[src/rtl/mag_pkg.sv]
// Shared types and elaboration-time helpers for the iterative magnitude unit.
package mag_pkg;

  typedef enum logic [1:0] {
    IDLE = 2'd0,
    CALC = 2'd1,
    DONE = 2'd2
  } state_e;

  function automatic int clog2(input int n);
    int r;
    int v;
    r = 0;
    v = 1;
    while (v < n) begin
      v = v * 2;
      r++;
    end
    return r;
  endfunction

  function automatic int ceil_div2(input int n);
    return (n + 1) / 2;
  endfunction

endpackage

[src/rtl/mag_sqrt_iter_step.sv]
// One restoring square-root digit: folds two radicand bits into the partial
// remainder and decides the next root bit.
module sqrt_step #(
  parameter int R_W = 9
) (
  input  logic [R_W+1:0] rem_i,
  input  logic [R_W-1:0] root_i,
  input  logic [1:0]     bits_i,
  output logic [R_W+1:0] rem_o,
  output logic [R_W-1:0] root_o
);

  logic [R_W+3:0] shifted;
  logic [R_W+3:0] trial;
  logic [R_W+3:0] diff;
  logic           ge;
  logic           unused;

  always_comb begin
    shifted = {rem_i, bits_i};
    trial   = {2'b00, root_i, 2'b01};
    ge      = (shifted >= trial);
    diff    = shifted - trial;
    // Remainder never exceeds 2*root, so the top two bits are always zero.
    rem_o   = ge ? diff[R_W+1:0] : shifted[R_W+1:0];
    root_o  = {root_i[R_W-2:0], ge};
  end

  assign unused = ^{diff[R_W+3:R_W+2], shifted[R_W+3:R_W+2], root_i[R_W-1]};

endmodule

[src/rtl/mag_sqrt_iter.sv]
// Handshaked magnitude unit: sqrt(sqrx + sqry), one root bit per clock,
// optional round-to-nearest on the final result.
module mag_sqrt_iter
  import mag_pkg::*;
#(
  parameter int SQ_W  = 17,
  parameter int OUT_W = 11,
  parameter int ROUND = 0
) (
  input  logic             clk,
  input  logic             rst,
  input  logic [SQ_W-1:0]  sqrx,
  input  logic [SQ_W-1:0]  sqry,
  input  logic             in_valid,
  output logic             in_ready,
  output logic [OUT_W-1:0] magnitude,
  output logic             exact,
  output logic             out_valid,
  input  logic             out_ready
);

  localparam int SUM_W = SQ_W + 1;
  localparam int R_W   = ceil_div2(SUM_W);
  localparam int RAD_W = 2 * R_W;
  localparam int REM_W = R_W + 2;
  localparam int CNT_W = (clog2(R_W) < 1) ? 1 : clog2(R_W);

  if (OUT_W < R_W + ROUND) begin : g_out_w_chk
    $error("mag_sqrt_iter: OUT_W must be at least R_W + ROUND");
  end

  state_e             state_q, state_d;
  logic [RAD_W-1:0]   rad_q, rad_d;
  logic [REM_W-1:0]   rem_q, rem_d;
  logic [R_W-1:0]     root_q, root_d;
  logic [CNT_W-1:0]   cnt_q, cnt_d;
  logic [OUT_W-1:0]   mag_q, mag_d;
  logic               exact_q, exact_d;

  logic [SUM_W-1:0]   sum;
  logic [RAD_W-1:0]   rad_ld;
  logic [REM_W-1:0]   step_rem;
  logic [R_W-1:0]     step_root;
  logic [OUT_W-1:0]   root_ext;
  logic               rnd_up;
  logic               ld;

  sqrt_step #(.R_W(R_W)) u_step (
    .rem_i  (rem_q),
    .root_i (root_q),
    .bits_i (rad_q[RAD_W-1 -: 2]),
    .rem_o  (step_rem),
    .root_o (step_root)
  );

  always_comb begin
    sum                = SUM_W'(sqrx) + SUM_W'(sqry);
    rad_ld             = '0;
    rad_ld[SUM_W-1:0]  = sum;
    root_ext           = '0;
    root_ext[R_W-1:0]  = step_root;
    rnd_up             = (ROUND != 0) && (step_rem > REM_W'(step_root));
  end

  assign ld        = in_valid && ((state_q == IDLE) || ((state_q == DONE) && out_ready));
  assign in_ready  = !rst && ((state_q == IDLE) || ((state_q == DONE) && out_ready));
  assign out_valid = !rst && (state_q == DONE);
  assign magnitude = mag_q;
  assign exact     = exact_q;

  always_comb begin
    state_d = state_q;
    rad_d   = rad_q;
    rem_d   = rem_q;
    root_d  = root_q;
    cnt_d   = cnt_q;
    mag_d   = mag_q;
    exact_d = exact_q;
    case (state_q)
      IDLE: ;
      CALC: begin
        rad_d  = rad_q << 2;
        rem_d  = step_rem;
        root_d = step_root;
        if (cnt_q == '0) begin
          state_d = DONE;
          mag_d   = root_ext + OUT_W'(rnd_up);
          exact_d = (step_rem == '0);
        end else begin
          cnt_d = cnt_q - 1'b1;
        end
      end
      DONE: if (out_ready) state_d = IDLE;
      default: state_d = IDLE;
    endcase
    // A load from DONE overrides the return to IDLE, giving back-to-back issue.
    if (ld) begin
      state_d = CALC;
      rad_d   = rad_ld;
      rem_d   = '0;
      root_d  = '0;
      cnt_d   = CNT_W'(R_W - 1);
    end
  end

  always_ff @(posedge clk) begin
    if (rst) begin
      state_q <= IDLE;
      rad_q   <= '0;
      rem_q   <= '0;
      root_q  <= '0;
      cnt_q   <= '0;
      mag_q   <= '0;
      exact_q <= 1'b0;
    end else begin
      state_q <= state_d;
      rad_q   <= rad_d;
      rem_q   <= rem_d;
      root_q  <= root_d;
      cnt_q   <= cnt_d;
      mag_q   <= mag_d;
      exact_q <= exact_d;
    end
  end

endmodule

[config.mk]
export PLATFORM = ihp-sg13g2
export DESIGN_NAME = mag_sqrt_iter
export DESIGN_NICKNAME = d
export VERILOG_FILES = /design/src/rtl/mag_pkg.sv /design/src/rtl/mag_sqrt_iter_step.sv /design/src/rtl/mag_sqrt_iter.sv
export SDC_FILE = /design/constraint.sdc
export NUM_CORES = 1
export LEC_CHECK = 0
export ABC_AREA = 1
export BUFFER_PORTS_ARGS = -buffer_cell sg13g2_buf_2
export CAP_MARGIN = 0
export CORE_ASPECT_RATIO = 1.4
export CORE_UTILIZATION = 64
export CTS_BUF_LIST = sg13g2_buf_4 sg13g2_buf_8
export CTS_CLUSTER_DIAMETER = 50
export DETAILED_ROUTE_END_ITERATION = 16
export PLACE_DENSITY_LB_ADDON = 0.08
export SETUP_SLACK_MARGIN = 0.5
export SYNTH_ARGS = -nofsm -noshare
export SYNTH_HDL_FRONTEND = slang
export SYNTH_SLANG_ARGS = --single-unit
[constraint.sdc]
create_clock -name clk -period 5 [get_ports clk]
set_clock_uncertainty 0.2 [all_clocks]
set_input_delay 0.5 -clock clk [delete_from_list [all_inputs] [get_ports clk]]
set_output_delay 0.5 -clock clk [all_outputs]
set_load 0.005 [all_outputs]
## Word-level counts from Yosys, hierarchy flattened

Index checks and enable logic that the tools add are counted.
W data, S select, Z words.

- Bits in registers: 54
- Input port bits: 38
- Output and inout bits: 14
- Logic and storage cells: 49

- Add/subtract/negate cells: 3
- Magnitude comparators: 1
- Equal/unequal tests: 8
- Muxes and demuxes: 10
- Bitwise gates (word level): 2
- Reductions and logical operators: 16

Operators by type and width:

| cell | number |
|---|---|
| $mux W18 | 2 |
| $add A17 B17 Y18 | 1 |
| $ge A13 B11 Y1 | 1 |
| $mux W4 | 3 |
| $logic_not A11 Y1 | 1 |
| $mux W11 | 1 |
| $sub A11 B11 Y11 | 1 |
| $ne A2 B2 Y1 const B | 4 |
| $ne A3 B3 Y1 const B | 2 |
| $pmux W2 S3 | 1 |
| $reduce_and A2 Y1 | 3 |
| $reduce_and A3 Y1 | 2 |
| $logic_and A1 B1 Y1 | 4 |
| $logic_not A4 Y1 | 1 |
| $mux W2 | 2 |
| $sub A4 B1 Y4 const B | 1 |
| $eq A2 B1 Y1 const B | 1 |
| $eq A2 B2 Y1 const B | 1 |
| $logic_not A2 Y1 | 1 |
| $not A1 Y1 | 2 |
| $reduce_bool A2 Y1 | 1 |
| $reduce_or A2 Y1 | 1 |
| $logic_not A1 Y1 | 1 |
| $logic_or A1 B1 Y1 | 1 |
| $mux W1 | 1 |

## Depth between registers and ports, before layout

Gate-level depths: netlist of the first run.

- Depth in word-level cells: 6
- Depth in mapped cells: 24
- Mapped depth without buffers: 24

## By module

From an unflattened synthesis of the first run, not the netlist that was laid out.

- Cells, all modules: 499
- Area, all modules: 6578.9 µm²

By module, submodules not included:

| module | instances | cells each | area an instance (µm²) | sequential area each (µm²) |
|---|---|---|---|---|
| mag_sqrt_iter | 1 | 398 | 5651.9 | 2645.4 |
| sqrt_step | 1 | 101 | 927.0 | 0.0 |

## Least setup slack after synthesis of the first run

No wires, ideal clock.

- Path type: in2reg
- Start point: in sqry[0]
- End point: reg rad_q[17]
- Setup time: 121 ps
- Arrival time: 1924 ps
- Data required time: 4679 ps
- Path slack: 2755 ps
- Cell stages on the path: 21
- Buffers on the path: 0
- Cells stage by stage: nand2_2 inv_1 nor2b_2 nand2_2 nand2_2 nand2_2 nand2_2 nand3_1 nand2_2 nand3_1 nand2_2 nand2_2 a21oi_2 o21ai_1 o21ai_1 nand2_2 o21ai_1 nand3_1 nand2b_1 nand2_2 a21oi_2

- Word-level cells in the longest chain between the ends: 2

Ends and longest elaborated chain:

| item | RTL line | text |
|---|---|---|
| from (decl) | mag_sqrt_iter.sv:13 | `input logic [SQ_W-1:0] sqry,` |
| $add A17 B17 Y18 | mag_sqrt_iter.sv:57 | `sum = SUM_W'(sqrx) + SUM_W'(sqry);` |
| $mux W18 | mag_sqrt_iter.sv:97 | `if (ld) begin` |
| to (signal assigned) | mag_sqrt_iter.sv:117 | `rad_q <= rad_d;` |
| to (decl) | mag_sqrt_iter.sv:33 | `logic [RAD_W-1:0] rad_q, rad_d;` |

No other way between the ends.
A chain may end at the register's enable or synchronous reset.

## Final worst setup path of the first run

- Start point: reg root_q[0]
- End point: reg exact_q (netlist: exact)

- Word-level cells in the longest chain between the ends: 3
- Elaborated cells on any way between the ends: 4
- Those cells by class: add/sub (1); order compare (1); mux (1); reduce/logical (1)

Ends and longest elaborated chain:

| item | RTL line | text |
|---|---|---|
| from (decl) | mag_sqrt_iter.sv:35 | `logic [R_W-1:0] root_q, root_d;` |
| from (signal assigned) | mag_sqrt_iter.sv:119 | `root_q <= root_d;` |
| $sub A11 B11 Y11 or $ge A13 B11 Y1 (tied branches) | mag_sqrt_iter_step.sv:23, mag_sqrt_iter_step.sv:22 |  |
| $mux W11 * | mag_sqrt_iter_step.sv:25 | `rem_o = ge ? diff[R_W+1:0] : shifted[R_W+1:0];` |
| $logic_not A11 Y1 * | mag_sqrt_iter.sv:88 | `exact_d = (step_rem == '0);` |
| to (signal assigned) | mag_sqrt_iter.sv:122 | `exact_q <= exact_d;` |
| to (decl) | mag_sqrt_iter.sv:38 | `logic exact_q, exact_d;` |

Every way passes the cells marked *; elsewhere a longest branch is shown, timed or not.

==> metrics.txt, run 1 <==
power share of the clock group=about 15%; Crit path max-delay family=compound AO/OA/AOI/OAI gates; drt initial violations=~190; syn avg cell area=13.5 um^2; fin nets=638; Net Switching=~230 uW; post-synthesis compound-gate area fraction=between 20% and 30%; Post-CTS Repair Setup Buffers=0; Buf/Inv on CP=2; Max-Cap Viols=0; RSZ-0062 raised after global routing=false; vias in the first global route=around 3100; R2R cell count=21; pins over their slew limit=0; busiest layer in global routing=Metal2; Worst Hold Class=register to register; FMAX=slightly below 400 MHz; Warnings, synthesis=1; CTS tree=built; Synth Flop Type=dfrbpq_1; antenna cells=0; vias per inst=roughly 5.3; Chip Width=roughly 120 um; Worst setup SP type=register; Hold Buf Count CTS=0; Worst slew margin=approximately 87%; internal power=771 uW; Worst path slowest cell=dfrbpq_1; reg-to-reg endpoint=exact; Starting Density=around 65%; post-synthesis xor/xnor area fraction=roughly 5.8%; Root Buffer=buf_4; Layout area overhead=13.5%; Hold Path Origin=magnitude[8]; Tap Cells=0; global-route wire length before repair=18200 um; chip height=~150 um; post-synth cell types=30; Crit. End Element=register; post-synthesis instance total=around 480; period utilization=51.4%; Total GRT Usage=8.56%; Max H-tree Level=3; top-count cell post-synth=nand2_1; post_cts resized=0; CTS max path bufs=2; Sw Ratio=a little under a quarter; Metal2 Wirelength=~6600 um; total CTS buffers=9; TNS Setup=0 ns; Die ar.=18600 um^2; post-synthesis mux area share=0%; most frequent CP cell=nand2_2; Metal4 WL post-DR=514 um; Peak VDD IR=1040 uV; CP Max Fanout=8; simple-gate area share of the yosys netlist=around a quarter; Metal3 wire length=3880 um; cell taking the most area after synthesis=dfrbpq_1; DRT Pass-1 Iters=4; slowest stage delay, CP=~0.24 ns; core area=~10000 um^2; residual DRC count=0; Skew-Pair Late Insertion Delay=approximately 0.23 ns; Wirelength per Cell=18.3 um; Min-Delay Endpoint=magnitude[8]; input/output buffers=between 40 and 50; vias=~3200; largest family of logic cells by synthesized area=simple AND/OR/NAND/NOR gates; minimum clock period=between 2 and 3 ns; most frequent cells after synthesis=nand2_1, a21oi_1, dfrbpq_1, o21ai_1, inv_1; routability-driven placement congestion ratio=approximately 0.5; post-synthesis cell area=approximately 6500 um^2; Top-Level Pins=between 50 and 60; combinational power share=~22%; largest net degree at the start of global routing=9; Metal3 global-route usage=between 10% and 20%; worst reg2reg path startpoint=root_q[0]; Pleak=approximately 0.19 uW; count of final setup violators=0; Setup Crit Path Kind=register to register; Slew @ Worst Pin=0.322 ns; share of power burned in registers=62.9%; share of cells above drive strength 1=approximately 16%; max-fanout violation count=0; CP Cell Sequence=xnor2_1 > nand2_2 > o21ai_1 > a21oi_2 > a21oi_2 > o21ai_1 > a21oi_2 > nand2_2 > nand2_2 > nand3_1 > o21ai_1 > nand2_2 > nand2_2 > buf_1 > buf_1 > nand2_1 > o21ai_1 > nand2_1 > nor2_1 > nand3_1 > a21oi_1; Worst EP required=a little under 5 ns; R2R Setup Slk=approximately 2.4 ns; Min Hold Slack=roughly 0.11 ns; TritonCTS Sinks=54; # rows=31; pwr dens=roughly 140 nW/um^2; Metal2 Use GR=24.7%; area share of the largest cell type after synthesis=between 40% and 50%; Detailed Route WL=11000 um; sequential fraction of the synthesis area=between 40% and 50%; grt ovf=0; Routed Antenna Nets=0; Synth area leaders=dfrbpq_1, nand2_1, a21oi_1; antenna violations before repair=0; Final Hold Vio Count=0; final core utilization=74.3%; Yosys reg bits=54; status=finished clean; arrival time of the worst setup path=roughly 2.5 ns; WHS Path Cells=2; clock transition at the registers of the reported paths=roughly 0.05 ns; GR Util Metal4=less than 1%; hpwl dp=9070 um
-- through the flow --
| step | area [um^2] | power, uW | setup WS, ns | instances |
|---|---|---|---|---|
| 2_1_floorplan | 6910 | 820 | 2.76 | 535 |
| 3_3_place_gp | 7260 | 845 | 2.52 | 589 |
| 3_5_place_dp | 7260 | 854 | 2.48 | 589 |
| 4_1_cts | 7400 | 1010 | 2.46 | 600 |
| 5_1_grt | 7400 | 1050 | 2.18 | 600 |
| 6_report | 7400 | 1000 | 2.43 | 600 |
-- power by group through the flow --
stage	Sequential (uW)	Clock (uW)	Combinational, uW
2_1_floorplan	636	0	184
3_3_place_gp	638	0	207
3_5_place_dp	639	0	215
4_1_cts	631	160	217
5_1_grt	633	174	247
6_report	631	155	218
-- registers in the layout (all words and copies together), names as in the netlist --
signal	flops
rad_q	18
rem_q	11
magnitude	9
root_q	9
cnt_q	4
state_q	2
exact	1
-- layout by cell type (no fill, tap or decap) --
cell and count:
nor2b_1 7, nor2b_2 1, or2_2 6, nand2_2 21, a22oi_1 6, o21ai_1 52, a221oi_1 1, xor2_1 8
inv_2 3, xnor2_1 18, tielo 2, nor2_2 1, a21oi_2 6, a21oi_1 57, inv_1 53, nand3_1 15
nand2b_1 8, nand2_1 85, buf_1 27, or2_1 5, a21o_1 14, nand3b_1 2, nor3_1 6, dfrbpq_1 54
and2_1 2, tiehi 54, nor2_1 28, buf_4 9, buf_2 49
-- how the worst max path moves through the flow --
stage,startpoint,end,slack (ns),depth (start not counted)
final,root_q[0],exact,2.43,21
after global routing,root_q[0],exact,2.18,20
after CTS,root_q[0],exact,2.46,20
after detailed placement,root_q[0],exact,2.48,20
after global placement,sqry[0],rad_q[17],2.52,22
after floorplan,sqry[0],rad_q[17],2.76,21
-- cell families (layout without fill, tap and decap cells) --
kind of cell / count (synthesis) / after routing
simple gates: 187 / 187
flops: 54 / 54
buf+inv: 76 / 141
other cells: 2 / 56
compound gates: 136 / 136
xor+xnor: 26 / 26
-- metal layers --
metal | up-vias | share of wire, %
Metal5 | - | 0
Metal4 | 0 | 4.7
Metal3 | 71 | 35
Metal2 | 1327 | 60
Metal1 | 1783 | -
-- worst register-to-register path, stage by stage, from the launching register on --
cell	delay, ns
dfrbpq_1	0.24
xnor2_1	0.15
nand2_2	0.08
o21ai_1	0.09
a21oi_2	0.11
a21oi_2	0.09
o21ai_1	0.12
a21oi_2	0.12
nand2_2	0.06
nand2_2	0.04
nand3_1	0.09
o21ai_1	0.09
nand2_2	0.08
nand2_2	0.07
buf_1	0.17
buf_1	0.19
nand2_1	0.08
o21ai_1	0.07
nand2_1	0.08
nor2_1	0.07
nand3_1	0.09
a21oi_1	0.07
-- cell type report --
| type | instances | area, um^2 |
|---|---|---|
| fill | 494 | 2560 |
| sequential | 54 | 2650 |
| inverter | 54 | 299 |
| multi-input combinational | 349 | 3260 |
| timing repair buffer | 76 | 640 |
| tie | 56 | 406 |
| clock buffer | 9 | 131 |
| clock inverter | 2 | 10.9 |
Note: power is estimated with default switching activity, not from simulation.
==> run 2, diff against run 1 <==
- CORE_UTILIZATION: 64 -> 54
- clock period: 5 -> 2.1 ns (I/O delays scaled with it)
==> metrics.txt, run 2 (synthesized netlist as in run 1, its figures left out) <==
pwr dens=308 nW/um^2; CTS tree=built; Peak VDD IR=between 3000 and 4000 uV; period utilization=108%; Worst path slowest cell=dfrbpq_2; count of final setup violators=5; antenna violations before repair=0; largest registers=rad_q x18, rem_q x11; Metal3 wire length=between 4000 and 5000 um; Worst slew margin=between 90 and 100%; R2R Setup Slk=-0.18 ns; Root Buffer=buf_4; CP Max Fanout=3; global-route wire length before repair=22400 um; Worst Hold Class=primary input to register; # rows=34; input/output buffers=49; Worst EP required=between 2 and 2.5 ns; total CTS buffers=9; fin nets=roughly 790; Worst Slack Setup Final=-0.176 ns; Routed Antenna Nets=0; CP Cell Sequence=xnor2_1 > nand2_2 > o21ai_1 > buf_1 > buf_1 > buf_2 > buf_2 > buf_2 > buf_2 > buf_2 > buf_2 > buf_2 > buf_1 > buf_1 > buf_1 > buf_1 > buf_2 > xnor2_1 > nand2_1 > o21ai_1 > nand2_1 > nor2_2 > nand3_1 > a21oi_1; R2R cell count=24; failing checks=setup timing; Sw Ratio=around 25%; vias per inst=~5.3; drt initial violations=between 200 and 300; CP Depth=24; pins over their slew limit=0; Crit. End Element=register; share of power burned in registers=a little over half; Starting Density=55.0%; max reg flops=18; chip height=between 150 and 200 um; Slew @ Worst Pin=around 0.24 ns; Metal2 Wirelength=~8400 um; FF/Latch Area=between 2000 and 3000 um^2; clock transition at the registers of the reported paths=0.05 ns; hpwl dp=about 9500 um; Die ar.=21100 um^2; vias in the first global route=3685; TritonCTS Sinks=54; number of fill cells=around 530; residual DRC count=0; routability-driven placement congestion ratio=approximately 0.48; multi-input logic area=3370 um^2; Wirelength per Cell=19.1 um; commonest cells after routing, fill and taps aside=buf_1, nand2_1, buf_2, inv_1, tiehi; Chip Width=roughly 130 um; max-fanout violation count=0; Reg with most FFs=rad_q; Max H-tree Level=3; Min Hold Slack=between 0.01 and 0.015 ns; most common cell after layout, fill and taps aside=buf_1; dpl ws=-0.0770 ns; Total GRT Usage=around a tenth; status=finished, violations left; Crit path max-delay family=buffers and inverters; Detailed Route WL=roughly 14000 um; Pleak=0.241 uW; Total Power=between 2000 and 3000 uW; Setup Crit Path Kind=register to register; Final Hold Vio Count=0; Net Switching=~700 uW; Buf/Inv on CP=14; Metal4 WL post-DR=between 1000 and 1500 um; antenna cells=0; RSZ-0062 raised after global routing=true; Layout area overhead=38.0%; vias=approximately 4000; combinational power share=31.6%; WHS Path Cells=4; arrival time of the worst setup path=2.18 ns; Max-Cap Viols=0; slowest stage delay, CP=0.20 ns; Top-Level Pins=between 50 and 60; share of cells above drive strength 1=between 20% and 30%; CTS max path bufs=2; core area=~12000 um^2; internal power=~2100 uW; largest net degree at the start of global routing=9; minimum clock period=about 2.3 ns; TNS Setup=-0.456 ns; final core utilization=75.9%; Skew-Pair Late Insertion Delay=roughly 0.23 ns; Worst setup SP type=register; Tap Cells=0; most frequent CP cell=buf_2; power share of the clock group=roughly 14%; grt ovf=0; FMAX=about 440 MHz; DRT Pass-1 Iters=6
## run 2: final timing paths
path | to | from
setup / recovery | exact | rem_q[0]
hold / removal | state_q[1] | out_ready
setup reg to reg | exact | rem_q[0]
hold reg to reg | rad_q[13] | rad_q[13]
## run 2: worst register-to-register path: cells and delay by family, from the launching register on
kind | cells | stage delay, ns
AND/OR/NAND/NOR | 5 | 0.37
buffers and inverters | 14 | 0.96
flip-flops | 1 | 0.20
XOR/XNOR | 2 | 0.21
AO/OA/AOI/OAI | 3 | 0.21
## run 2: what timing repair did
action / in CTS / in global routing
hold endpoints to repair: 3 / 1
hold buffers: 1 / 1
pin swaps: 18 / 22
gates cloned: 0 / 0
gates resized for setup: 26 / 51
endpoints found under the setup margin: 24 / 39
setup buffers: 86 / 14
## run 2: power groups by stage
stage	clock network, uW	logic (uW)	registers (uW)
after CTS	406	742	1500
after floorplan	0	442	1510
after global routing	446	965	1510
after global placement	0	605	1520
after detailed placement	0	616	1520
final	392	876	1500
## run 2: routing by layer
layer / vias up / part of all wire [%] / GRT usage (%)
Metal1: 2085 / - / -
Metal2: 1694 / 58 / 28.3
Metal3: 179 / 33 / 10.7
Metal4: 3 / 8.6 / 0.835
Metal5: - / 0.077 / 0
## run 2: cell type report
class	instances	share of cell area, %
Multi-Input combinational cell	349	37.5
Sequential cell	54	29.5
Timing Repair Buffer	225	23.1
Tie cell	56	4.52
Inverter	54	3.51
Clock buffer	9	1.45
Clock inverter	7	0.424
## run 2: stage by stage
step / std cells / cell area, um^2
final: 754 / 8990
after global routing: 754 / 8990
after CTS: 739 / 8640
after detailed placement: 636 / 7650
after global placement: 636 / 7650
after floorplan: 535 / 6920
==> run 3, diff against run 2 <==
- ABC_AREA: 1 -> not set
- CORE_UTILIZATION: 54 -> 55
==> metrics.txt, run 3 <==
Top-Level Pins=between 50 and 60; Yosys reg bits=54; arrival time of the worst setup path=2.06 ns; Peak VDD IR=3130 uV; share of cells above drive strength 1=~18%; clock transition at the registers of the reported paths=0.05 ns; FMAX=469 MHz; Max H-tree Level=3; max-fanout violation count=0; commonest cells after routing, fill and taps aside=buf_1, nand2_1, a21oi_1, buf_2, nor2_1; worst reg2reg path startpoint=rad_q[17]; failing checks=setup timing; global-route wire length before repair=about 25000 um; core area=13500 um^2; Tap Cells=0; top-count cell post-synth=nand2_1; Final Hold Vio Count=0; Detailed Route WL=16100 um; Worst EP required=a little over 2 ns; number of fill cells=about 700; grt ovf=0; chip height=about 170 um; most frequent cells after synthesis=nand2_1, a21oi_1, nor2_1, dfrbpq_1; post-synthesis instance total=slightly below 600; post-route cell area=9420 um^2; Starting Density=a little under three fifths; Root Buffer=buf_4; Wirelength per Cell=21.1 um; R2R Setup Slk=-0.03 ns; RSZ-0062 raised after global routing=true; most common cell after layout, fill and taps aside=buf_1; cell taking the most area after synthesis=dfrbpq_1; Synth area leaders=dfrbpq_1, a21oi_1, nand2_1; Worst setup startpoint=rad_q[17]; Pleak=about 0.30 uW; Layout area overhead=23.9%; FF/Latch Area=between 2000 and 3000 um^2; Total GRT Usage=9.37%; CP Max Fanout=4; Routed Antenna Nets=0; fin nets=~800; vias in the first global route=roughly 4200; total CTS buffers=9; CTS max path bufs=2; dpl ws=-0.0373 ns; period utilization=101%; area share of the largest cell type after synthesis=a little over a third; antenna cells=0; TritonCTS Sinks=54; Chip Width=approximately 130 um; Worst setup SP type=register; largest registers=rad_q x18, rem_q x11; Warnings, synthesis=1; vias=between 4000 and 5000; post-synth cell types=36; max reg flops=18; vias per inst=approximately 5.9; syn avg cell area=roughly 13 um^2; worst setup path end=exact; Crit. End Element=register; reg-to-reg endpoint=exact; DRT Pass-1 Iters=5; post-synthesis cell area=roughly 7600 um^2; status=finished, violations left; routability-driven placement congestion ratio=slightly above 0.5; hpwl dp=11900 um; Worst Slack Setup Final=-0.0310 ns; count of final setup violators=1; largest net degree at the start of global routing=9; Reg with most FFs=rad_q; Slew @ Worst Pin=0.339 ns; sequential fraction of the synthesis area=between 30% and 40%; input/output buffers=roughly 50; placement-stage cell area=~8500 um^2; Max-Cap Viols=0; CTS tree=built; Die ar.=about 23000 um^2; drt initial violations=about 320; multi-input logic area=approximately 4600 um^2; Worst Hold Class=primary input to register; pins over their slew limit=0; Setup Crit Path Kind=register to register; Synth Flop Type=dfrbpq_1; # rows=36; Skew-Pair Late Insertion Delay=0.24 ns; pwr dens=just under 300 nW/um^2; residual DRC count=0; R2R cell count=11; antenna violations before repair=0; minimum clock period=about 2.1 ns; Min Hold Slack=0.0279 ns; Worst slew margin=between 80% and 90%
[run 3: layout make-up]
cell class / instances / area share, %
inverters: 18 / 1.04
clock buffers: 9 / 1.39
repair buffers: 166 / 15.8
tie cells: 56 / 4.31
multi-input cells: 459 / 49.1
clock inverters: 2 / 0.116
flip-flops and latches: 54 / 28.2
[run 3: power by group]
part / internal, uW / switching [uW] / total (uW)
clock: 161 / 219 / 380
combinational: 391 / 459 / 849
sequential: 1460 / 26.5 / 1490
[run 3: critical path, stage by stage, from the launching register on]
cell      delay (ns)
dfrbpq_2        0.19
or2_1           0.13
a221oi_1        0.19
a21o_2          0.19
buf_1           0.09
nor2_1          0.07
a221oi_1        0.20
xnor2_1         0.15
a221oi_1        0.18
nand4_1         0.18
nor4_2          0.13
a21o_1          0.13
[run 3: layer usage]
layer	part of all wire [%]	vias to the layer above	track usage, %	routed length [um]
Metal2	59	1996	27.5	9560
Metal5	0	-	0	0
Metal1	-	2297	-	-
Metal4	6.6	0	0.292	1060
Metal3	34	194	11.4	5490
[run 3: what timing repair did]
action	in CTS	in global routing
setup buffers	43	16
resized for setup	30	34
endpoints found under the hold margin	1	2
pin swaps	26	30
setup endpoints to repair	18	35
hold buffers	1	2
[run 3: how the worst min path moves through the flow]
stage / start / endpoint / slack (ns) / cells past startpoint
6_report: sqrx[12] / rad_q[13] / 0.03 / 3
5_1_grt: sqrx[12] / rad_q[13] / 0.006 / 3
4_1_cts: sqrx[12] / rad_q[13] / 0.002 / 3
3_5_place_dp: magnitude[1] / magnitude[1] / 0.09 / 2
3_3_place_gp: magnitude[5] / magnitude[5] / 0.09 / 2
2_1_floorplan: rad_q[0] / rad_q[0] / 0.08 / 2
[run 3: cells by family after synthesis]
family	synth area share (%)
AND/OR/NAND/NOR	28.7
multiplexers	0.954
flip-flops	34.8
AO/OA/AOI/OAI	19.1
other	0.191
buffers and inverters	6.82
XOR/XNOR	9.54
[run 3: through the flow]
| stage | TNS (ns) | utilization, % | std cells | total power [uW] |
|---|---|---|---|---|
| 2_1_floorplan | 0 | - | 636 | 2040 |
| 5_1_grt | -0.697 | 70.0 | 764 | 2860 |
| 4_1_cts | 0 | 67.7 | 746 | 2650 |
| 3_5_place_dp | -0.0656 | 62.9 | 691 | 2190 |
| 3_3_place_gp | 0 | 62.9 | 691 | 2180 |
| 6_report | -0.0310 | 70.0 | 764 | 2720 |
